[config.mk]
export PLATFORM = asap7
export DESIGN_NAME = mps_display_top
export DESIGN_NICKNAME = d
export VERILOG_FILES = /design/src/rtl/mps_display_pkg.sv /design/src/rtl/seg_scan_driver.sv /design/src/rtl/mps_display_top.sv
export SDC_FILE = /design/constraint.sdc
export NUM_CORES = 1
export LEC_CHECK = 0
export BUFFER_PORTS_ARGS = -buffer_cell BUFx2_ASAP7_75t_R
export CAP_MARGIN = 30
export CORE_MARGIN = 1
export CORE_UTILIZATION = 45
export CORNER = BC
export CTS_BUF_LIST = BUFx16f_ASAP7_75t_R
export CTS_CLUSTER_DIAMETER = 10
export CTS_CLUSTER_SIZE = 30
export DETAILED_ROUTE_END_ITERATION = 6
export GPL_ROUTABILITY_DRIVEN = 0
export HOLD_SLACK_MARGIN = 3.0
export SYNTH_ARGS = -nofsm -noshare
export SYNTH_HDL_FRONTEND = slang
export SYNTH_SLANG_ARGS = --single-unit
[constraint.sdc]
# times in ps, capacitances in fF
create_clock -name CLK100_IN -period 310 [get_ports CLK100_IN]
set_input_delay 62 -clock CLK100_IN [delete_from_list [all_inputs] [get_ports CLK100_IN]]
set_output_delay 62 -clock CLK100_IN [all_outputs]
set_load 5 [all_outputs]
[src/rtl/mps_display_pkg.sv]
`default_nettype none
// ============================================================================
// Module      : mps_display_pkg
// Description : Shared constants, BCD digit type and 7-segment decode.
// Revision    : 1.0 - initial release
// ============================================================================
package mps_display_pkg;

    localparam int NUM_DIGITS = 4;

    localparam logic [7:0] SEG_BLANK = 8'hFF;
    localparam logic [7:0] SEG_DASH  = 8'hBF;

    // Active-low g..a in [6:0], DP (bit 7) held off.
    localparam logic [7:0] SEG_LUT [0:9] = '{
        8'hC0, 8'hF9, 8'hA4, 8'hB0, 8'h99,
        8'h92, 8'h82, 8'hF8, 8'h80, 8'h90
    };

    typedef logic [3:0] bcd_digit_t;

    function automatic logic [7:0] seg_decode(input bcd_digit_t d);
        logic [7:0] v_seg;
        if (d > 4'd9) begin
            v_seg = SEG_DASH;
        end else begin
            v_seg = SEG_LUT[d];
        end
        return v_seg;
    endfunction

endpackage
`default_nettype wire

[src/rtl/seg_scan_driver.sv]
`default_nettype none
// ============================================================================
// Module      : seg_scan_driver
// Description : Multiplexed 7-segment driver; anode and segment registers
//               update together from the current digit index.
// Revision    : 1.0 - initial release
// ============================================================================
module seg_scan_driver
    import mps_display_pkg::*;
(
    input  logic                      clk,
    input  logic                      rst,
    input  logic                      i_scan_tick,
    input  logic [4*NUM_DIGITS-1:0]   i_bcd_value,
    output logic [NUM_DIGITS-1:0]     o_seg_select,
    output logic [7:0]                o_hex
);

    localparam int IDX_W = $clog2(NUM_DIGITS);
    localparam logic [IDX_W-1:0] c_idx_last = IDX_W'(NUM_DIGITS - 1);
    localparam logic [NUM_DIGITS-1:0] c_one = NUM_DIGITS'(1);

    logic [IDX_W-1:0]      r_index;
    logic [NUM_DIGITS-1:0] r_seg_select;
    logic [7:0]            r_hex;
    bcd_digit_t            w_digit;

    assign w_digit = i_bcd_value[{r_index, 2'b00} +: 4];

    always_ff @(posedge clk) begin
        if (rst) begin
            r_index      <= '0;
            r_seg_select <= '1;
            r_hex        <= SEG_BLANK;
        end else begin
            if (i_scan_tick) begin
                r_index <= (r_index == c_idx_last) ? '0 : r_index + IDX_W'(1);
            end
            // Both registers derive from the same index so anode and segments never disagree.
            r_seg_select <= ~(c_one << r_index);
            r_hex        <= seg_decode(w_digit);
        end
    end

    assign o_seg_select = r_seg_select;
    assign o_hex        = r_hex;

endmodule
`default_nettype wire

[src/rtl/mps_display_top.sv]
`default_nettype none
// ============================================================================
// Module      : mps_display_top
// Description : Demo board top: lock indicator, 1 Hz heartbeat and a BCD
//               seconds count on a 4-digit multiplexed display.
// Revision    : 1.0 - initial release
// ============================================================================
module mps_display_top
    import mps_display_pkg::*;
#(
    parameter int CLK_FREQ_HZ  = 100_000_000,
    parameter int HEARTBEAT_HZ = 1,
    parameter int SCAN_HZ      = 1000,
    parameter int LOCK_CYCLES  = 1024
)
(
    input  logic                  CLK100_IN,
    input  logic                  HARD_RST,
    output logic [NUM_DIGITS-1:0] SEG_SELECT_OUT,
    output logic [7:0]            HEX_OUT,
    output logic                  LED15_LOCKED,
    output logic                  LED14_1HZ
);

    localparam int HALF     = CLK_FREQ_HZ / (2 * HEARTBEAT_HZ);
    localparam int SCAN_DIV = CLK_FREQ_HZ / SCAN_HZ;
    localparam int LOCK_W   = (LOCK_CYCLES > 1) ? $clog2(LOCK_CYCLES) : 1;
    localparam int HB_W     = (HALF > 1)        ? $clog2(HALF)        : 1;
    localparam int SCAN_W   = (SCAN_DIV > 1)    ? $clog2(SCAN_DIV)    : 1;

    localparam logic [LOCK_W-1:0] c_lock_last = LOCK_W'(LOCK_CYCLES - 1);
    localparam logic [HB_W-1:0]   c_hb_last   = HB_W'(HALF - 1);
    localparam logic [SCAN_W-1:0] c_scan_last = SCAN_W'(SCAN_DIV - 1);

    logic [LOCK_W-1:0] r_lock_cnt;
    logic              r_locked;
    logic [HB_W-1:0]   r_hb_cnt;
    logic              r_led14;
    logic [SCAN_W-1:0] r_scan_cnt;
    bcd_digit_t [NUM_DIGITS-1:0] r_bcd;
    bcd_digit_t [NUM_DIGITS-1:0] w_bcd_next;

    logic w_hold;
    logic w_hb_tick;
    logic w_sec_tick;
    logic w_scan_tick;

    // Everything downstream of the lock counter idles in reset until lock.
    assign w_hold      = HARD_RST | ~r_locked;
    assign w_hb_tick   = r_locked & (r_hb_cnt == c_hb_last);
    assign w_sec_tick  = w_hb_tick & ~r_led14;
    assign w_scan_tick = r_locked & (r_scan_cnt == c_scan_last);

    always_ff @(posedge CLK100_IN) begin
        if (HARD_RST) begin
            r_lock_cnt <= '0;
            r_locked   <= 1'b0;
        end else if (!r_locked) begin
            if (r_lock_cnt == c_lock_last) begin
                r_locked <= 1'b1;
            end else begin
                r_lock_cnt <= r_lock_cnt + LOCK_W'(1);
            end
        end
    end

    always_ff @(posedge CLK100_IN) begin
        if (w_hold) begin
            r_hb_cnt   <= '0;
            r_led14    <= 1'b0;
            r_scan_cnt <= '0;
            r_bcd      <= '0;
        end else begin
            if (w_hb_tick) begin
                r_hb_cnt <= '0;
                r_led14  <= ~r_led14;
            end else begin
                r_hb_cnt <= r_hb_cnt + HB_W'(1);
            end
            r_scan_cnt <= w_scan_tick ? '0 : r_scan_cnt + SCAN_W'(1);
            if (w_sec_tick) begin
                r_bcd <= w_bcd_next;
            end
        end
    end

    // Ripple-carry BCD increment; all-nines rolls over to zero.
    always_comb begin : p_bcd_inc
        logic v_carry;
        w_bcd_next = r_bcd;
        v_carry    = 1'b1;
        for (int i = 0; i < NUM_DIGITS; i++) begin
            if (v_carry) begin
                if (r_bcd[i] >= 4'd9) begin
                    w_bcd_next[i] = 4'd0;
                end else begin
                    w_bcd_next[i] = r_bcd[i] + 4'd1;
                    v_carry       = 1'b0;
                end
            end
        end
    end

    seg_scan_driver u_scan (
        .clk          (CLK100_IN),
        .rst          (w_hold),
        .i_scan_tick  (w_scan_tick),
        .i_bcd_value  (r_bcd),
        .o_seg_select (SEG_SELECT_OUT),
        .o_hex        (HEX_OUT)
    );

    assign LED15_LOCKED = r_locked;
    assign LED14_1HZ    = r_led14;

endmodule
`default_nettype wire

[asap7_excerpts/config.mk]
# Some lines of asap7/config.mk
# A value set with ?= is a default, which the design's own settings replace.
export DONT_USE_CELLS          = *x1p*_ASAP7* *xp*_ASAP7*
export DONT_USE_CELLS          += SDF* ICG*
export IO_PLACER_H             ?= M4
export IO_PLACER_V             ?= M5
export MIN_ROUTING_LAYER       ?= M2
export MIN_CLK_ROUTING_LAYER   ?= M4
export MAX_ROUTING_LAYER       ?= M7
[asap7_excerpts/tech.lef]
# Some lines of asap7/lef/asap7_tech_1x_201209.lef
LAYER M2
  TYPE ROUTING ;
  DIRECTION HORIZONTAL ;
  WIDTH 0.018 ;
  PITCH 0.045 0.036 ;
END M2
LAYER M3
  TYPE ROUTING ;
  DIRECTION VERTICAL ;
  PITCH 0.036 ;
  WIDTH 0.018 ;
END M3
LAYER M4
  TYPE ROUTING ;
  DIRECTION HORIZONTAL ;
  PITCH 0.048 ;
  WIDTH 0.024 ;
END M4
LAYER M5
  TYPE ROUTING ;
  DIRECTION VERTICAL ;
  PITCH 0.048 ;
  WIDTH 0.024 ;
END M5
LAYER M6
  TYPE ROUTING ;
  DIRECTION HORIZONTAL ;
  PITCH 0.064 ;
  WIDTH 0.032 ;
END M6
LAYER M7
  TYPE ROUTING ;
  DIRECTION VERTICAL ;
  PITCH 0.064 ;
  WIDTH 0.032 ;
  TYPE ROUTING ;
  DIRECTION VERTICAL ;
END M7
# Some lines of asap7/lef/asap7sc7p5t_28_R_1x_220121a.lef
SITE asap7sc7p5t
  CLASS CORE ;
  SIZE 0.054 BY 0.270 ;
END asap7sc7p5t
[asap7_excerpts/setRC.tcl]
# Some lines of asap7/setRC.tcl
# Resistance in kohm and capacitance in fF, per um of wire. Final timing uses extracted values instead.
set_layer_rc -layer M2 -resistance 4.62311E-02 -capacitance 1.84542E-01
set_layer_rc -layer M3 -resistance 3.63251E-02 -capacitance 1.53955E-01
set_layer_rc -layer M4 -resistance 2.03083E-02 -capacitance 1.89434E-01
set_layer_rc -layer M5 -resistance 1.93005E-02 -capacitance 1.71593E-01
set_layer_rc -layer M6 -resistance 1.18619E-02 -capacitance 1.76146E-01
set_layer_rc -layer M7 -resistance 1.25311E-02 -capacitance 1.47030E-01
set_wire_rc -signal -resistance 3.23151E-02 -capacitance 1.73323E-01
set_wire_rc -clock -resistance 5.13971E-02 -capacitance 1.44549E-01
[asap7_excerpts/cells.lib]
/* An excerpt, not the whole library; the values are those that the flow read. Cells: for some kinds
   of gate, the type with the most total area after synthesis of run 1. It also covers part of the
   worst setup path after synthesis of run 1. Delay tables are given for some arcs of that path, cut
   to the rows and columns near its slews and loads. The other tables are samples, cut to their
   first index points. Units and nominal conditions, the same in each file, are given once.
   Everything else is left out. */
/* asap7/lib/NLDM/asap7sc7p5t_SIMPLE_RVT_FF_nldm_211120.lib.gz */
library (asap7sc7p5t_SIMPLE_RVT_FF_nldm_250407) {
  delay_model : table_lookup;
  capacitive_load_unit (1,ff);
  leakage_power_unit : "1pW";
  time_unit : "1ps";
  voltage_unit : "1V";
  nom_temperature : 0;
  nom_voltage : 0.77;
  operating_conditions (FF_0.77_0) {
    process : 1;
    temperature : 0;
    voltage : 0.77;
  }
  lu_table_template (delay_template_7x7) {
    variable_1 : input_net_transition;
    variable_2 : total_output_net_capacitance;
  }
  power_lut_template (power_template_7x7) {
    variable_1 : input_transition_time;
    variable_2 : total_output_net_capacitance;
  }
  cell (AND2x4_ASAP7_75t_R) {
    area : 0.1458;
    pin (Y) {
      direction : output;
      function : "(A * B)";
      timing () {
        related_pin : "B";
        timing_sense : positive_unate;
        timing_type : combinational;
        cell_rise (delay_template_7x7) {
          index_1 ("10, 20, 40");
          index_2 ("2.88, 5.76");
          values ( \
            "15.5063, 17.9984", \
            "18.0845, 20.5913", \
            "21.4356, 23.9774" \
          );
        }
      }
    }
    pin (A) {
      direction : input;
      capacitance : 1.12829;
      rise_capacitance : 1.12829;
      fall_capacitance : 1.10568;
    }
    pin (B) {
      direction : input;
      capacitance : 1.0873;
      rise_capacitance : 1.08537;
      fall_capacitance : 1.0873;
    }
  }
  cell (AND3x1_ASAP7_75t_R) {
    area : 0.08748;
    cell_leakage_power : 64.4823;
    leakage_power () {
      value : 64.4823;
    }
    pin (Y) {
      direction : output;
      function : "(A * B * C)";
      internal_power () {
        related_pin : "C";
        rise_power (power_template_7x7) {
          index_1 ("5, 10");
          index_2 ("0.72, 1.44");
          values ( \
            "0.362125, 0.371959", \
            "0.351447, 0.361175" \
          );
        }
      }
    }
    pin (A) {
      direction : input;
      capacitance : 0.653322;
      rise_capacitance : 0.652422;
      fall_capacitance : 0.653322;
    }
    pin (B) {
      direction : input;
      capacitance : 0.612447;
      rise_capacitance : 0.612447;
      fall_capacitance : 0.601276;
    }
    pin (C) {
      direction : input;
      capacitance : 0.645417;
      rise_capacitance : 0.645417;
      fall_capacitance : 0.633478;
    }
  }
  cell (NAND2x1_ASAP7_75t_R) {
    area : 0.08748;
    cell_leakage_power : 73.0228;
    leakage_power () {
      value : 73.0228;
    }
    pin (Y) {
      direction : output;
      function : "(!A) + (!B)";
    }
    pin (A) {
      direction : input;
      capacitance : 1.07898;
      rise_capacitance : 1.07898;
      fall_capacitance : 1.04531;
    }
    pin (B) {
      direction : input;
      capacitance : 1.08055;
      rise_capacitance : 1.07894;
      fall_capacitance : 1.08055;
    }
  }
  cell (NOR2x1_ASAP7_75t_R) {
    area : 0.08748;
    cell_leakage_power : 45.8729;
    leakage_power () {
      value : 45.8729;
    }
    pin (Y) {
      direction : output;
      function : "(!A * !B)";
    }
    pin (A) {
      direction : input;
      capacitance : 1.08944;
      rise_capacitance : 1.05275;
      fall_capacitance : 1.08944;
    }
    pin (B) {
      direction : input;
      capacitance : 1.10419;
      rise_capacitance : 1.10419;
      fall_capacitance : 1.10223;
    }
  }
  cell (OR4x1_ASAP7_75t_R) {
    area : 0.10206;
    pin (Y) {
      direction : output;
      function : "(A) + (B) + (C) + (D)";
      timing () {
        related_pin : "D";
        timing_sense : positive_unate;
        timing_type : combinational;
        cell_fall (delay_template_7x7) {
          index_1 ("20, 40, 80");
          index_2 ("1.44, 2.88, 5.76");
          values ( \
            "30.6621, 35.3639, 43.2724", \
            "33.0999, 37.8695, 45.8455", \
            "36.5843, 41.473, 49.6212" \
          );
        }
      }
    }
    pin (A) {
      direction : input;
      capacitance : 0.65693;
      rise_capacitance : 0.65693;
      fall_capacitance : 0.65538;
    }
    pin (B) {
      direction : input;
      capacitance : 0.613645;
      rise_capacitance : 0.602144;
      fall_capacitance : 0.613645;
    }
    pin (C) {
      direction : input;
      capacitance : 0.612334;
      rise_capacitance : 0.599666;
      fall_capacitance : 0.612334;
    }
    pin (D) {
      direction : input;
      capacitance : 0.630443;
      rise_capacitance : 0.61667;
      fall_capacitance : 0.630443;
    }
  }
  cell (OR5x1_ASAP7_75t_R) {
    area : 0.11664;
    pin (Y) {
      direction : output;
      function : "(A) + (B) + (C) + (D) + (E)";
      timing () {
        related_pin : "E";
        timing_sense : positive_unate;
        timing_type : combinational;
        cell_fall (delay_template_7x7) {
          index_1 ("10, 20, 40, 80");
          index_2 ("2.88, 5.76");
          values ( \
            "40.6736, 49.1681", \
            "42.1233, 50.6051", \
            "44.5211, 53.0345", \
            "47.7857, 56.4203" \
          );
        }
      }
    }
    pin (A) {
      direction : input;
      capacitance : 0.56734;
      rise_capacitance : 0.56734;
      fall_capacitance : 0.565436;
    }
    pin (B) {
      direction : input;
      capacitance : 0.522478;
      rise_capacitance : 0.511084;
      fall_capacitance : 0.522478;
    }
    pin (C) {
      direction : input;
      capacitance : 0.520474;
      rise_capacitance : 0.508527;
      fall_capacitance : 0.520474;
    }
    pin (D) {
      direction : input;
      capacitance : 0.52088;
      rise_capacitance : 0.508005;
      fall_capacitance : 0.52088;
    }
    pin (E) {
      direction : input;
      capacitance : 0.561649;
      rise_capacitance : 0.547954;
      fall_capacitance : 0.561649;
    }
  }
  cell (XNOR2x1_ASAP7_75t_R) {
    area : 0.17496;
    pin (Y) {
      direction : output;
      function : "(A * B) + (!A * !B)";
      timing () {
        related_pin : "B";
        timing_sense : non_unate;
        timing_type : combinational;
        cell_rise (delay_template_7x7) {
          index_1 ("5, 10, 20, 40");
          index_2 ("0.72, 1.44");
          values ( \
            "7.48955, 9.42992", \
            "8.69749, 10.626", \
            "10.4827, 12.7339", \
            "13.1471, 15.8437" \
          );
        }
      }
    }
    pin (A) {
      direction : input;
      capacitance : 1.68122;
      rise_capacitance : 1.63658;
      fall_capacitance : 1.68122;
    }
    pin (B) {
      direction : input;
      capacitance : 1.69924;
      rise_capacitance : 1.68495;
      fall_capacitance : 1.69924;
    }
  }
}
/* asap7/lib/NLDM/asap7sc7p5t_SEQ_RVT_FF_nldm_220123.lib */
library (asap7sc7p5t_SEQ_RVT_FF_nldm_220123) {
  lu_table_template (delay_template_7x7) {
    variable_1 : input_net_transition;
    variable_2 : total_output_net_capacitance;
  }
  power_lut_template (passive_power_template_7x1) {
    variable_1 : input_transition_time;
  }
  cell (DFFHQNx1_ASAP7_75t_R) {
    area : 0.2916;
    leakage_power () {
      value : 150.698;
    }
    pin (QN) {
      direction : output;
      function : "IQN";
      timing () {
        related_pin : "CLK";
        timing_sense : non_unate;
        timing_type : rising_edge;
        cell_fall (delay_template_7x7) {
          index_1 ("5, 10, 20");
          index_2 ("2.88, 5.76");
          values ( \
            "41.5655, 50.4255", \
            "43.095, 51.954", \
            "45.8049, 54.6668" \
          );
        }
      }
    }
    pin (CLK) {
      direction : input;
      capacitance : 0.52201;
      rise_capacitance : 0.517449;
      fall_capacitance : 0.52201;
      internal_power () {
        when : "(!D * !QN)";
        fall_power (passive_power_template_7x1) {
          index_1 ("5, 10, 20");
          values ( \
            "0.729938, 0.724046, 0.718802" \
          );
        }
      }
    }
    pin (D) {
      direction : input;
      capacitance : 0.62135;
      rise_capacitance : 0.62135;
      fall_capacitance : 0.619256;
    }
    ff (IQN,IQNN) {
      clocked_on : "CLK";
      next_state : "!D";
    }
  }
}
* Word level (Yosys, flattened, before mapping) *
Memories as Yosys holds them, arrays and structs flattened.
Index checks and enable logic that the tools add are counted.

cells by class
  add/sub/neg operators = 8
  multiply operators = 0
  divide/modulo/power cells = 0
  magnitude comparators = 6
  eq/ne operators = 4
  shift-type cells = 2
  mux-type cells = 15
  bitwise logic cells = 9
  reductions and logical operators = 7

operators by type and width
  cell                     count
  $add A26 B1 Y26 const B  1
  $eq A26 B26 Y1 const B   1
  $add A17 B1 Y17 const B  1
  $eq A17 B17 Y1 const B   1
  $add A4 B1 Y4 const B    4
  $ge A4 B4 Y1 const B     4
  $mux W4                  4
  $mux W8                  2
  $shiftx A16 B5 Y4        1
  $add A10 B1 Y10 const B  1
  $eq A10 B10 Y1 const B   1
  $reduce_and A2 Y1        4
  $mux W1                  7
  $mux W7                  1
  $reduce_or A2 Y1         3
  $ge A5 B5 Y1 const B     1
  $not A4 Y5               1
  $gt A4 B4 Y1 const B     1
  $not A4 Y4               1
  $shl A1 B2 Y4 const A    1
  $and A1 B1 Y1            3
  $not A1 Y1               3
  $add A2 B1 Y2 const B    1
  $eq A2 B2 Y1 const B     1
  2 further kinds          2

storage, ports and cells
  register bits after elaboration = 85
  latch bits = 0
  RAM bits = 0
  ROM bits = 128
  input port bits = 2
  output and inout bits = 14
  logic and storage cells = 65
  memories kept = 1

memories
  memory            words  width  rd ports  clocked after memory_dff  write ports  RTL line               text
  (name not given)  16     8      1         0                         0            mps_display_pkg.sv:27  v_seg = SEG_LUT[d];

* Depth between registers and ports, before layout *
Gate-level depths: netlist of run 1.

  depth after elaboration = 6
  depth in mapped cells = 8
  depth with buffers taken out = 6

* Cells and area by module *
From an unflattened synthesis of run 1, not the netlist that was laid out.

unflattened totals
  cell total of the unflattened synthesis = 488
  area, all modules = 64.589 µm²

by module, submodules not included
  module           instances  cells an instance  area each (µm²)  seq. area each (µm²)
  mps_display_top  1          389                52.882           20.704
  seg_scan_driver  1          99                 11.708           3.791

* Worst setup path after synthesis of run 1 *
OpenSTA, ideal clock, no wires.

  path type = register to register
  from = register r_scan_cnt[0]
  to = register r_scan_cnt[16]
  library setup time = 14.9 ps
  arrival = 237.6 ps
  data required time = 295.1 ps
  path slack = 57.5 ps
  cell stages (with the launch flop) = 7
  buffers on the path = 0
  clock period less this slack = 252.5 ps
  cell sequence = DFFHQNx1 OR5x1 OR5x1 OR5x1 OR4x1 XNOR2x1 AND2x4

on the way
  cells in the longest elaborated chain, start to end = 3
  elaborated cells between the ends (all ways) = 4
  classes of those cells = 1 x add/sub; 1 x eq/ne; 1 x bitwise; 1 x reduce/logical

RTL lines
  item                                                     RTL line               text
  start: declaration                                       mps_display_top.sv:39  logic [SCAN_W-1:0] r_scan_cnt;
  start signal: assignment                                 mps_display_top.sv:80  r_scan_cnt <= w_scan_tick ? '0 : r_scan_cnt + SCAN_W'(1);
  branches (longest 3 deep; another with $add A17 B1 Y17)  -

Parallel ways; which one is timed is not known.
A chain may end at the register's enable or synchronous reset.

* Worst setup path after layout of run 1 *
  from = register r_hb_cnt[0]
  to = register r_bcd[14] (netlist name)

on the way
  cells in the longest elaborated chain, start to end = 4

RTL lines
  item                         RTL line               text
  start: declaration           mps_display_top.sv:37  logic [HB_W-1:0] r_hb_cnt;
  start signal: assignment     mps_display_top.sv:78  r_hb_cnt <= r_hb_cnt + HB_W'(1);
  $eq A26 B26 Y1               mps_display_top.sv:50  assign w_hb_tick = r_locked & (r_hb_cnt == c_hb_last);
  $and A1 B1 Y1                mps_display_top.sv:50
  $and A1 B1 Y1                mps_display_top.sv:51  assign w_sec_tick = w_hb_tick & ~r_led14;
  $reduce_and A2 Y1 (no line)  -
  end signal: assignment       mps_display_top.sv:82  r_bcd <= w_bcd_next;
  end: declaration             mps_display_top.sv:40  bcd_digit_t [NUM_DIGITS-1:0] r_bcd;

No other way between the ends.

* Cells and area after synthesis of run 1, for the excerpt's cell types *
instances and area
  cell                           count  area (µm²)
  DFFHQNx1                       84     24.494
  AND3x1                         58     5.074
  NAND2x1                        41     3.587
  NOR2x1                         25     2.187
  OR4x1                          11     1.123
  OR5x1                          9      1.050
  XNOR2x1                        1      0.175
  AND2x4                         1      0.146
  types not in the excerpt (21)  224    20.645
  all cells                      454    58.480

* Slew, load and delay along the worst setup path after synthesis of run 1 *
OpenSTA, ideal clock, no wires.

launch
  path type = register to register
  clock arrival at the launching flip-flop = 0.0 ps

arc by arc
  cell      arc        transitions   slew at the input (ps)  fanout  output load (fF)  cell delay (ps)
  DFFHQNx1  CLK to QN  rise to fall  0.0                     5       3.99              43.5
  OR5x1     A to Y     fall to fall  30.0                    6       4.56              44.1
  OR5x1     E to Y     fall to fall  30.7                    5       3.46              45.1
  OR5x1     E to Y     fall to fall  25.5                    5       3.53              44.7
  OR4x1     D to Y     fall to fall  25.8                    2       2.30              34.2
  XNOR2x1   B to Y     fall to rise  18.1                    1       1.09              11.3
  AND2x4    B to Y     rise to rise  14.7                    1       0.62              14.7

at the end point
  arrival = 237.6 ps
  data required time = 295.1 ps
  path slack = 57.5 ps

==> summary.md, run 1 <==
| Metric | Value |
|---|---|
| Total wire length | `864 um` |
| Setup Skew | `4.30 ps` |
| Routed len/inst | `1.58 um` |
| Setup TNS | `0 ps` |
| CTS Sinks | `84` |
| Vias | `3649` |
| Antenna-violating nets left | `0` |
| Status | `completed` |
| Cells after Synth | `454` |
| Logic pwr share | `0.6%` |
| Syn Std Cell Area | `58.5 sq um` |
| Setup Buffers After CTS | `0` |
| Die W | `13.4 um` |
| Syn nets | `456` |
| WP buf/inv | `0` |
| Switching part of the total | `20.4%` |
| Fill count | `643` |
| Yosys reg bits | `84` |
| Net count, final | `462` |
| FF/Latch Area | `24.5 sq um` |
| Drt initial violations | `66` |
| Die Y | `13.4 um` |
| Pwr/cell area | `13500 mW/mm^2` |
| Total congestion overflow | `0` |
| Slew Limit Fails | `0` |
| CTS Hold Bufs | `0` |
| Multi-input gate area | `30.6 sq um` |
| First-pass GRT wire length | `1.48 mm` |
| Total CTS buffers | `9` |
| R2r worst-path depth | `6` |
| Cell variety after synth | `29` |
| Worst-path maximum fanout | `9` |
| Detailed placement HPWL | `604 um` |
| H-tree levels | `3` |
| Fin util | `50.8%` |
| Reg2reg end | `r_bcd[14]` |
| Initial core utilization | `46.6%` |
| Largest cells by area after synthesis | `DFFHQNx1 (42%), AND3x1 (8.7%), NAND2x1 (6.1%)` |
| M2 wire length | `399 um` |
| Psw | `176 uW` |
| PortBufs | `14` |
| Worst Setup Path Type | `flip-flop to flip-flop` |
| DRC viols | `0` |
| Unrepaired setup endpoints after global routing | `false` |
| Critical Path End Type | `flip-flop` |
| Max-slew headroom | `62.0%` |
| Ratio of cells with drive above 1 in the final layout | `21.9%` |
| R2r startpoint | `r_hb_cnt[0]` |
| CP startpoint kind | `flip-flop` |
| Clock Latency Late Sink | `39 ps` |
| CTS resizes | `0` |
| WL M4 | `39 um` |
| Startpoint of the worst hold path | `r_lock_cnt[9]` |
| CP delay by family, top | `simple AND/OR/NAND/NOR gates` |
| Final setup fails | `0` |
| VDD IR-drop max | `0.00420 V` |
| Worst Hold Path Cells | `1` |
| Tmin final | `262 ps` |
| Static leakage | `40.1 nW` |
| Row count | `41` |
| Io pins | `16` |
| Max frequency | `3820 MHz` |
| DR WL M3 | `408 um` |
| CP arrival | `289 ps` |
| YS warnings | `1` |
| Hold WC Path Type | `flip-flop to flip-flop` |
| Flop pwr share | `48.0%` |
| CP Depth | `6` |
| Max incr delay on CP | `51 ps` |
| Clk pwr share | `51.4%` |
| Period Utilization, post-route | `84.5%` |
| Root buf cell | `BUFx16f` |
| Final number of hold-violating endpoints | `0` |
| Area leader, netlist | `DFFHQNx1` |
| Worst-path clk slew | `9 ps` |
| Syn_area_per_cell | `0.129 sq um` |
| GRT Resource Usage Total | `6.25%` |
| Vias per cell | `6.67` |
| CP Cell Sequence | `OR5x1 > NOR3x1 > AND4x1 > AND4x1 > AND5x1 > OR3x1` |
| Total core area | `126 sq um` |
| Slowest cell on the critical path | `OR5x1` |
| Ant. Diodes | `0` |
| R2R setup slack | `48 ps` |
| Slew @ Worst Pin | `122 ps` |
| Most frequent CP cell | `AND4x1` |
| Clk buf depth | `2` |
| Int Pwr | `687 uW` |
| Max-cap violations | `0` |
| Hold EP | `r_lock_cnt[8]` |
| Die ar. | `180 sq um` |
| Req. time, crit path | `337 ps` |
| Final std cells w/o fill | `547` |
| Vias in the first global route | `3407` |
| Placed Instances | `531` |
| Share of the synthesized area in the top cell type | `41.9%` |
| Largest net degree at the start of global routing | `22` |
| CTS tree | `built` |
| Area Overhead vs Synth | `9.15%` |
| Pre-antenna DRT Iters | `3` |
| Sequential area share after synthesis | `41.9%` |
-- flip-flops by register name (all words and copies together) (netlist names) --
register / count
LED14_1HZ: 1
LED15_LOCKED: 1
r_bcd: 16
r_hb_cnt: 26
r_lock_cnt: 10
r_scan_cnt: 17
u_scan.o_hex: 7
u_scan.o_seg_select: 4
u_scan.r_index: 2
-- layout make-up --
cell class              count  area share (%)
clock buffers               9            4.52
multi-input cells         306            47.9
repair buffers             15            1.74
clock inverters             7           0.685
well taps                  82            3.75
tie cells                   1          0.0685
inverters                  43            2.95
flip-flops and latches     84            38.4
-- how the worst max path moves through the flow --
stage / startpoint / endpoint / slack [ps]
after floorplan: r_scan_cnt[0] / r_scan_cnt[16] / 57
after global placement: r_hb_cnt[0] / r_bcd[14] / 50
after detailed placement: r_hb_cnt[0] / r_bcd[13] / 47
after CTS: r_hb_cnt[0] / r_bcd[14] / 48
after global routing: r_hb_cnt[0] / r_bcd[13] / 41
final: r_hb_cnt[0] / r_bcd[14] / 48
-- synth_stat cells --
cell type / count
AO221x1: 4
AND2x2: 17
OA21x2: 13
OA31x2: 3
OR3x1: 21
DFFHQNx1: 84
AOI21x1: 5
OR5x1: 9
NOR2x1: 25
BUFx3: 1
BUFx2: 19
AND2x4: 1
INVx1: 43
AND4x1: 15
OA22x2: 1
XNOR2x2: 4
OA211x2: 7
OAI21x1: 11
NOR3x1: 4
TIEHIx1: 1
XNOR2x1: 1
OR2x2: 20
AO21x1: 20
XOR2x2: 8
AOI211x1: 2
OR4x1: 11
AND3x1: 58
NAND2x1: 41
AND5x1: 5
-- power by group through the flow --
stage          sequential (mW)  clock, mW  combinational, mW
3_5_place_dp             0.424          0            0.00540
3_3_place_gp             0.424          0            0.00540
5_1_grt                  0.413      0.463            0.00570
4_1_cts                  0.414      0.450            0.00543
2_1_floorplan            0.424          0            0.00531
6_report                 0.414      0.443            0.00540
-- per-stage QoR --
step,setup slack [ps],hold WS [ps],power [mW],cell area (sq um)
2_1_floorplan,57.5,37.3,0.430,58.5
4_1_cts,48.2,39.2,0.870,63.8
6_report,48.1,39.2,0.863,63.8
3_3_place_gp,50.0,38.3,0.430,60.5
5_1_grt,40.6,40.9,0.881,63.8
3_5_place_dp,47.0,39.4,0.430,60.5
-- cells in the final DEF, fill, tap and decap left out --
master     n
TIEHIx1    1
OAI21x1   11
BUFx2     14
INVx2      1
AO221x1    4
NAND2x1   41
AOI211x1   2
OA31x2     3
BUFx3      1
INVx1     46
OA21x2    13
INVx5      1
OR2x2     20
AND2x2    17
OR5x1      9
NOR2x1    25
XOR2x2     8
AND5x1     5
INVx3      2
AO21x1    20
XNOR2x1    1
OR4x1     11
XNOR2x2    4
DFFHQNx1  84
AND3x1    58
AOI21x1    5
AND4x1    15
OA211x2    7
OR3x1     21
AND2x4     1
NOR3x1     4
BUFx16f    9
OA22x2     1
-- kinds of logic (layout without fill, tap and decap cells) --
kind of cell    Yosys count  after routing  synth area share, %
simple gates            227            227                 35.9
other cells               1              1               0.0748
buf+inv                  63             74                 5.73
compound gates           66             66                 12.8
xor+xnor                 13             13                 3.59
flops                    84             84                 41.9
-- routing by layer --
layer | GRT usage, % | part of all wire [%]
M2 | 14.6 | 46
M6 | 0 | 0
M5 | 1.96 | 1.9
M4 | 2.47 | 4.5
M3 | 11.7 | 47
M7 | 0 | 0
Power figures use the tool's default switching activity.
==> run 2, diff against run 1 <==
--- a/config.mk
+++ b/config.mk
@@ -16,6 +16,7 @@
 export DETAILED_ROUTE_END_ITERATION = 6
 export GPL_ROUTABILITY_DRIVEN = 0
 export HOLD_SLACK_MARGIN = 3.0
+export PLACE_DENSITY = 0.66
 export SYNTH_ARGS = -nofsm -noshare
 export SYNTH_HDL_FRONTEND = slang
 export SYNTH_SLANG_ARGS = --single-unit
==> constraint.sdc (replaced) <==
# times in ps, capacitances in fF
create_clock -name CLK100_IN -period 240 [get_ports CLK100_IN]
set_input_delay 48 -clock CLK100_IN [delete_from_list [all_inputs] [get_ports CLK100_IN]]
set_output_delay 48 -clock CLK100_IN [all_outputs]
set_load 5 [all_outputs]
==> run 2 against run 1 <==
Sequential power rose by 29%; sequential share of layout area fell by 1.7 points; via count rose by 6.5%; register-to-register slack got worse by 43 ps; flip-flop and latch count did not move; cell count rose by 4.9%; final area rose by 4.6%; clock skew rose by 0.98 ps; total power rose by 35%; core utilization rose by 2.3 points; hold slack got worse by 14 ps; count of clock-buffer cells in the layout rose by 1; critical endpoint unchanged; highest routed layer unchanged.
==> summary.md, run 2 (synthesized netlist as in run 1, its figures left out) <==
| Metric | Value |
|---|---|
| Switching part of the total | `20.7%` |
| Final number of hold-violating endpoints | `0` |
| Detailed placement HPWL | `644 um` |
| Worst-path clk slew | `10 ps` |
| Pre-CTS WS | `6.56 ps` |
| Vias in the first global route | `3603` |
| Total congestion overflow | `0` |
| Io pins | `16` |
| Tmin final | `235 ps` |
| FF/Latch Area | `24.5 sq um` |
| Final setup fails | `0` |
| VDD IR-drop max | `0.00551 V` |
| Max frequency | `4260 MHz` |
| Most common cell after layout, fill and taps aside | `DFFHQNx1` |
| Design area | `66.8 sq um` |
| Fill count | `634` |
| Clk pwr share | `53.6%` |
| Total wire length | `904 um` |
| Die W | `13.4 um` |
| Net count, final | `489` |
| CP startpoint kind | `flip-flop` |
| Setup Buffers After CTS | `0` |
| Worst-path maximum fanout | `8` |
| Multi-input gate area | `30.7 sq um` |
| Total core area | `126 sq um` |
| Static leakage | `44.7 nW` |
| Hold WC Path Type | `input port to flip-flop` |
| Total CTS buffers | `9` |
| Final WS setup | `5.05 ps` |
| Biggest register | `r_hb_cnt` |
| Die ar. | `180 sq um` |
| Root buf cell | `BUFx16f` |
| Largest net degree at the start of global routing | `20` |
| PortBufs | `14` |
| Int Pwr | `924 uW` |
| Row count | `41` |
| Pre-antenna DRT Iters | `2` |
| Setup Skew | `5.28 ps` |
| Clk buf depth | `2` |
| H-tree levels | `3` |
| PnR Total Power | `1.17 mW` |
| Ant. Diodes | `0` |
| Req. time, crit path | `273 ps` |
| Max-slew headroom | `78.4%` |
| Drt initial violations | `49` |
| Pwr/cell area | `17500 mW/mm^2` |
| Unrepaired setup endpoints after global routing | `false` |
| Status | `completed` |
| CTS resizes | `0` |
| Biggest regs | `r_hb_cnt: 26 flops, r_scan_cnt: 17 flops, r_bcd: 16 flops` |
| Flop pwr share | `45.8%` |
| GRT Resource Usage Total | `6.53%` |
| Area Overhead vs Synth | `14.2%` |
| Area post-placement | `63.1 sq um` |
| Ratio of cells with drive above 1 in the final layout | `27.0%` |
| DRC viols | `0` |
| CP arrival | `268 ps` |
| Worst Setup Path Type | `flip-flop to flip-flop` |
| Initial core utilization | `46.6%` |
| Period Utilization, post-route | `97.9%` |
| CTS tree | `built` |
| Routed len/inst | `1.57 um` |
| CTS Sinks | `84` |
| Vias | `3887` |
| Antenna-violating nets left | `0` |
| Slew Limit Fails | `0` |
| Clock Latency Late Sink | `40 ps` |
| Hold slack | `25.6 ps` |
| Max-cap violations | `0` |
| Max FFs per register | `26` |
| Psw | `242 uW` |
| Slew @ Worst Pin | `69.2 ps` |
| First-pass GRT wire length | `1.55 mm` |
| Most frequent cells in the layout | `DFFHQNx1 (84), AND3x1 (58), INVx1 (43)` |
| Die Y | `13.4 um` |
| CTS Hold Bufs | `0` |
| Vias per cell | `6.77` |
| Critical Path End Type | `flip-flop` |
| Logic pwr share | `0.6%` |
run 2: cell count changes in the layout (fill, tap and decap cells not counted), sizes merged:
cell  previous run  this run
INV             50        49
BUF             24        52
run 2: power groups by stage:
stage	Clock (mW)	Combinational [mW]	Sequential [mW]
after floorplan	0	0.00685	0.548
after global placement	0	0.00696	0.548
after CTS	0.633	0.00699	0.534
final	0.625	0.00699	0.534
after detailed placement	0	0.00696	0.548
after global routing	0.645	0.00725	0.533
run 2: path summary, 6_finish.rpt:
check | endpoint | slack (ps) | startpoint | cells past startpoint
worst max register to register | r_bcd[14] | 5 | r_hb_cnt[4] | 7
worst min-delay path | r_lock_cnt[3] | 26 | HARD_RST | 2
worst min register to register | r_lock_cnt[8] | 40 | r_lock_cnt[9] | 1
worst max-delay path | r_bcd[14] | 5 | r_hb_cnt[4] | 7
run 2: layout make-up:
| class | count | area share (%) |
|---|---|---|
| Sequential cell | 84 | 36.7 |
| Multi-Input combinational cell | 306 | 46.0 |
| Timing Repair Buffer | 42 | 5.37 |
| Clock inverter | 6 | 0.655 |
| Clock buffer | 10 | 4.80 |
| Tie cell | 1 | 0.0655 |
| Tap cell | 82 | 3.58 |
| Inverter | 43 | 2.82 |
run 2: worst max-delay path, stage by stage (launching register included):
cell and delay, ps:
DFFHQNx1 39, OR5x1 50, NOR3x2 13, AND4x1 28, AND4x1 43, BUFx3 22
NOR3x1 11, OR3x1 20
run 2: per-layer routing:
metal	track usage [%]	part of all wire [%]	routed length [um]	up-vias
M6	0	0	0	0
M7	0	0	0	-
M3	12.6	49	443	131
M1	-	-	-	1628
M5	2.28	2.1	19	0
M4	2.41	6.2	56	21
M2	14.7	43	385	2107
run 2: metrics by stage:
step / utilization [%] / TNS (ps) / instances
3_5_place_dp: 50.3 / 0 / 558
4_1_cts: 53.2 / 0 / 574
2_1_floorplan: - / -4.00 / 454
5_1_grt: 53.2 / 0 / 574
6_report: 53.2 / 0 / 574
3_3_place_gp: 50.3 / 0 / 558
==> run 3, diff against run 2 <==
--- a/config.mk
+++ b/config.mk
@@ -11,12 +11,15 @@
 export CORE_UTILIZATION = 45
 export CORNER = BC
 export CTS_BUF_LIST = BUFx16f_ASAP7_75t_R
-export CTS_CLUSTER_DIAMETER = 10
+export CTS_CLUSTER_DIAMETER = 8
 export CTS_CLUSTER_SIZE = 30
 export DETAILED_ROUTE_END_ITERATION = 6
 export GPL_ROUTABILITY_DRIVEN = 0
 export HOLD_SLACK_MARGIN = 3.0
-export PLACE_DENSITY = 0.66
+export PLACE_DENSITY = 0.65
+export SLEW_MARGIN = 20
 export SYNTH_ARGS = -nofsm -noshare
 export SYNTH_HDL_FRONTEND = slang
+export SYNTH_HIERARCHICAL = 1
+export SYNTH_MINIMUM_KEEP_SIZE = 0
 export SYNTH_SLANG_ARGS = --single-unit
==> run 3 against run 2 <==
Total power increased by 1.7%; routed wire length grew 12%; clock power grew 3%; sequential share of layout area fell by 2.7 points; fmax rose by 1.1%; sequential power hardly changed; critical path depth decreased by 1; register-to-register slack gained 3 ps; clock skew shrank 1.7 ps; die area increased by 8.9%; critical endpoint is now r_bcd[7]; highest routed layer unchanged.
==> summary.md, run 3 <==
| Metric | Value |
|---|---|
| DRC viols | `0` |
| Most common cell after layout, fill and taps aside | `DFFHQNx1` |
| Die W | `14.0 um` |
| Syn Std Cell Area | `64.6 sq um` |
| XOR/XNOR Fraction of Synth Area | `3.72%` |
| Biggest regs | `r_hb_cnt: 26 flops, r_scan_cnt: 17 flops, r_bcd: 16 flops` |
| R2r worst-path depth | `6` |
| Synth async-reset ratio | `0%` |
| Period Utilization, post-route | `96.8%` |
| Int Pwr | `931 uW` |
| CP Launch Point | `r_hb_cnt[3]` |
| First-pass GRT wire length | `1.74 mm` |
| Ant. Diodes | `0` |
| Req. time, crit path | `265 ps` |
| Setup TNS | `0 ps` |
| CTS Sinks | `84` |
| Clk pwr share | `54.3%` |
| Slew Limit Fails | `0` |
| Net count, final | `518` |
| Root buf cell | `BUFx16f` |
| PnR Total Power | `1.19 mW` |
| PortBufs | `14` |
| Sequential area share after synthesis | `37.9%` |
| Worst-path maximum fanout | `17` |
| GRT Resource Usage Total | `6.75%` |
| Vias | `4123` |
| Io pins | `16` |
| R2r startpoint | `r_hb_cnt[3]` |
| Detailed placement HPWL | `734 um` |
| Psw | `255 uW` |
| Max FFs per register | `26` |
| Cells after Synth | `488` |
| Design area | `72.0 sq um` |
| Drt initial violations | `77` |
| CP arrival | `257 ps` |
| Logic pwr share | `0.7%` |
| Initial core utilization | `45.6%` |
| Clk buf depth | `2` |
| Switching part of the total | `21.5%` |
| Ratio of cells with drive above 1 in the final layout | `33.0%` |
| Final std cells w/o fill | `609` |
| Antenna-violating nets left | `0` |
| Multi-input gate area | `35.1 sq um` |
| Ys flop type | `DFFHQNx1` |
| Final number of hold-violating endpoints | `0` |
| Fill count | `693` |
| Worst-path clk slew | `9 ps` |
| Startpoint of the worst hold path | `HARD_RST` |
| Unrepaired setup endpoints after global routing | `false` |
| Pwr/cell area | `16500 mW/mm^2` |
| Pre-CTS WS | `8.31 ps` |
| Vias per cell | `6.77` |
| Area post-placement | `68.3 sq um` |
| Worst Setup Path Type | `flip-flop to flip-flop` |
| Yosys reg bits | `84` |
| Pre-antenna DRT Iters | `4` |
| Total congestion overflow | `0` |
| Slew @ Worst Pin | `74.5 ps` |
| Flop pwr share | `45.0%` |
| Main combinational cell family by area after synthesis | `simple AND/OR/NAND/NOR gates` |
| Syn nets | `490` |
| Static leakage | `48.4 nW` |
| Critical Path End Type | `flip-flop` |
| Die ar. | `195 sq um` |
| Cell variety after synth | `41` |
| Biggest register | `r_hb_cnt` |
| Hold WC Path Type | `input port to flip-flop` |
| Hold slack | `26.1 ps` |
| Most common cell in the synthesized netlist | `DFFHQNx1` |
| Row count | `44` |
| Fraction of the mapped netlist area in adder cells | `0%` |
| Total CTS buffers | `9` |
| VDD IR-drop max | `0.00577 V` |
| H-tree levels | `3` |
| CTS resizes | `0` |
| Vias in the first global route | `3906` |
| Total wire length | `1.02 mm` |
| Routed len/inst | `1.67 um` |
| Fin util | `50.8%` |
| CTS tree | `built` |
| Post-synthesis simple-gate area fraction | `33.5%` |
| Status | `completed` |
| Area leader, netlist | `DFFHQNx1` |
| FF/Latch Area | `24.5 sq um` |
| YS warnings | `33` |
| Worst Hold Path Cells | `2` |
| Max-slew headroom | `76.7%` |
| Post-synthesis compound-gate area fraction | `17.1%` |
| Syn_area_per_cell | `0.132 sq um` |
| Share of the synthesized area in the top cell type | `37.9%` |
| Placed Instances | `593` |
| Most frequent cells in the layout | `DFFHQNx1 (84), INVx1 (58), NAND2x1 (36)` |
| CTS Hold Bufs | `0` |
| Largest net degree at the start of global routing | `22` |
| CP startpoint kind | `flip-flop` |
| Clock Latency Late Sink | `38 ps` |
| Final WS setup | `7.72 ps` |
| Max-cap violations | `0` |
| Max frequency | `4310 MHz` |
| Setup Skew | `3.62 ps` |
| Post-synth top cells | `DFFHQNx1 (84), INVx1 (58), NAND2x1 (36), OR3x1 (35), AND3x1 (30)` |
| Largest cells by area after synthesis | `DFFHQNx1 (38%), NAND2x1 (4.9%), OR3x1 (4.7%)` |
| Final setup fails | `0` |
| Tmin final | `232 ps` |
| Total core area | `142 sq um` |
| Setup Buffers After CTS | `0` |
| Die Y | `14.0 um` |
| Area Overhead vs Synth | `11.5%` |
==> run 3: cell types whose count changed in the layout (fill, tap and decap cells not counted), moves of 8 or more <==
cell    before  now
INVx1       43   58
OR2x2       20   11
OR4x1       11   22
AND3x2       0   13
OR3x1       21   35
AND4x1      15    7
AO21x1      20   10
AND3x1      58   30
NOR2x1      25   16
==> run 3: cell type report <==
class	count	share of cell area, %
sequential	84	34.0
inverter	59	3.60
multi-input combinational	322	48.7
timing repair buffer	39	4.86
clock inverter	6	0.769
tie	1	0.0607
tap	88	3.56
clock buffer	10	4.45
==> run 3: cells by family (layout without fill, tap and decap cells) <==
kind of cell / count (synthesis) / in the layout
flops: 84 / 84
compound gates: 85 / 85
simple gates: 222 / 222
buf+inv: 81 / 114
other cells: 1 / 1
xor+xnor: 15 / 15
==> run 3: worst paths after layout <==
check / end / slack, ps
min reg2reg: r_bcd[7] / 45
min: r_lock_cnt[1] / 26
max reg2reg: r_bcd[7] / 8
max: r_bcd[7] / 8
==> run 3: critical path, cell delays in order (launching register included) <==
cell,delay (ps)
DFFHQNx1,40
OR5x2,48
OR3x2,35
OR3x1,27
BUFx6f,20
OR5x1,33
AOI211x1,11
==> run 3: metal layers <==
layer	routed length, um	GRT usage, %	vias up
M7	0	0	-
M2	435	15.7	2219
M6	0	0	0
M4	56	1.72	20
M5	22	2.35	0
M1	-	-	1754
M3	501	13.0	130
==> run 3: power by group through the flow <==
stage,clock network [mW],logic (mW),registers (mW)
after floorplan,0,0.00823,0.548
after global placement,0,0.00831,0.548
after detailed placement,0,0.00846,0.548
after CTS,0.650,0.00849,0.534
after global routing,0.663,0.00884,0.533
final,0.644,0.00838,0.534
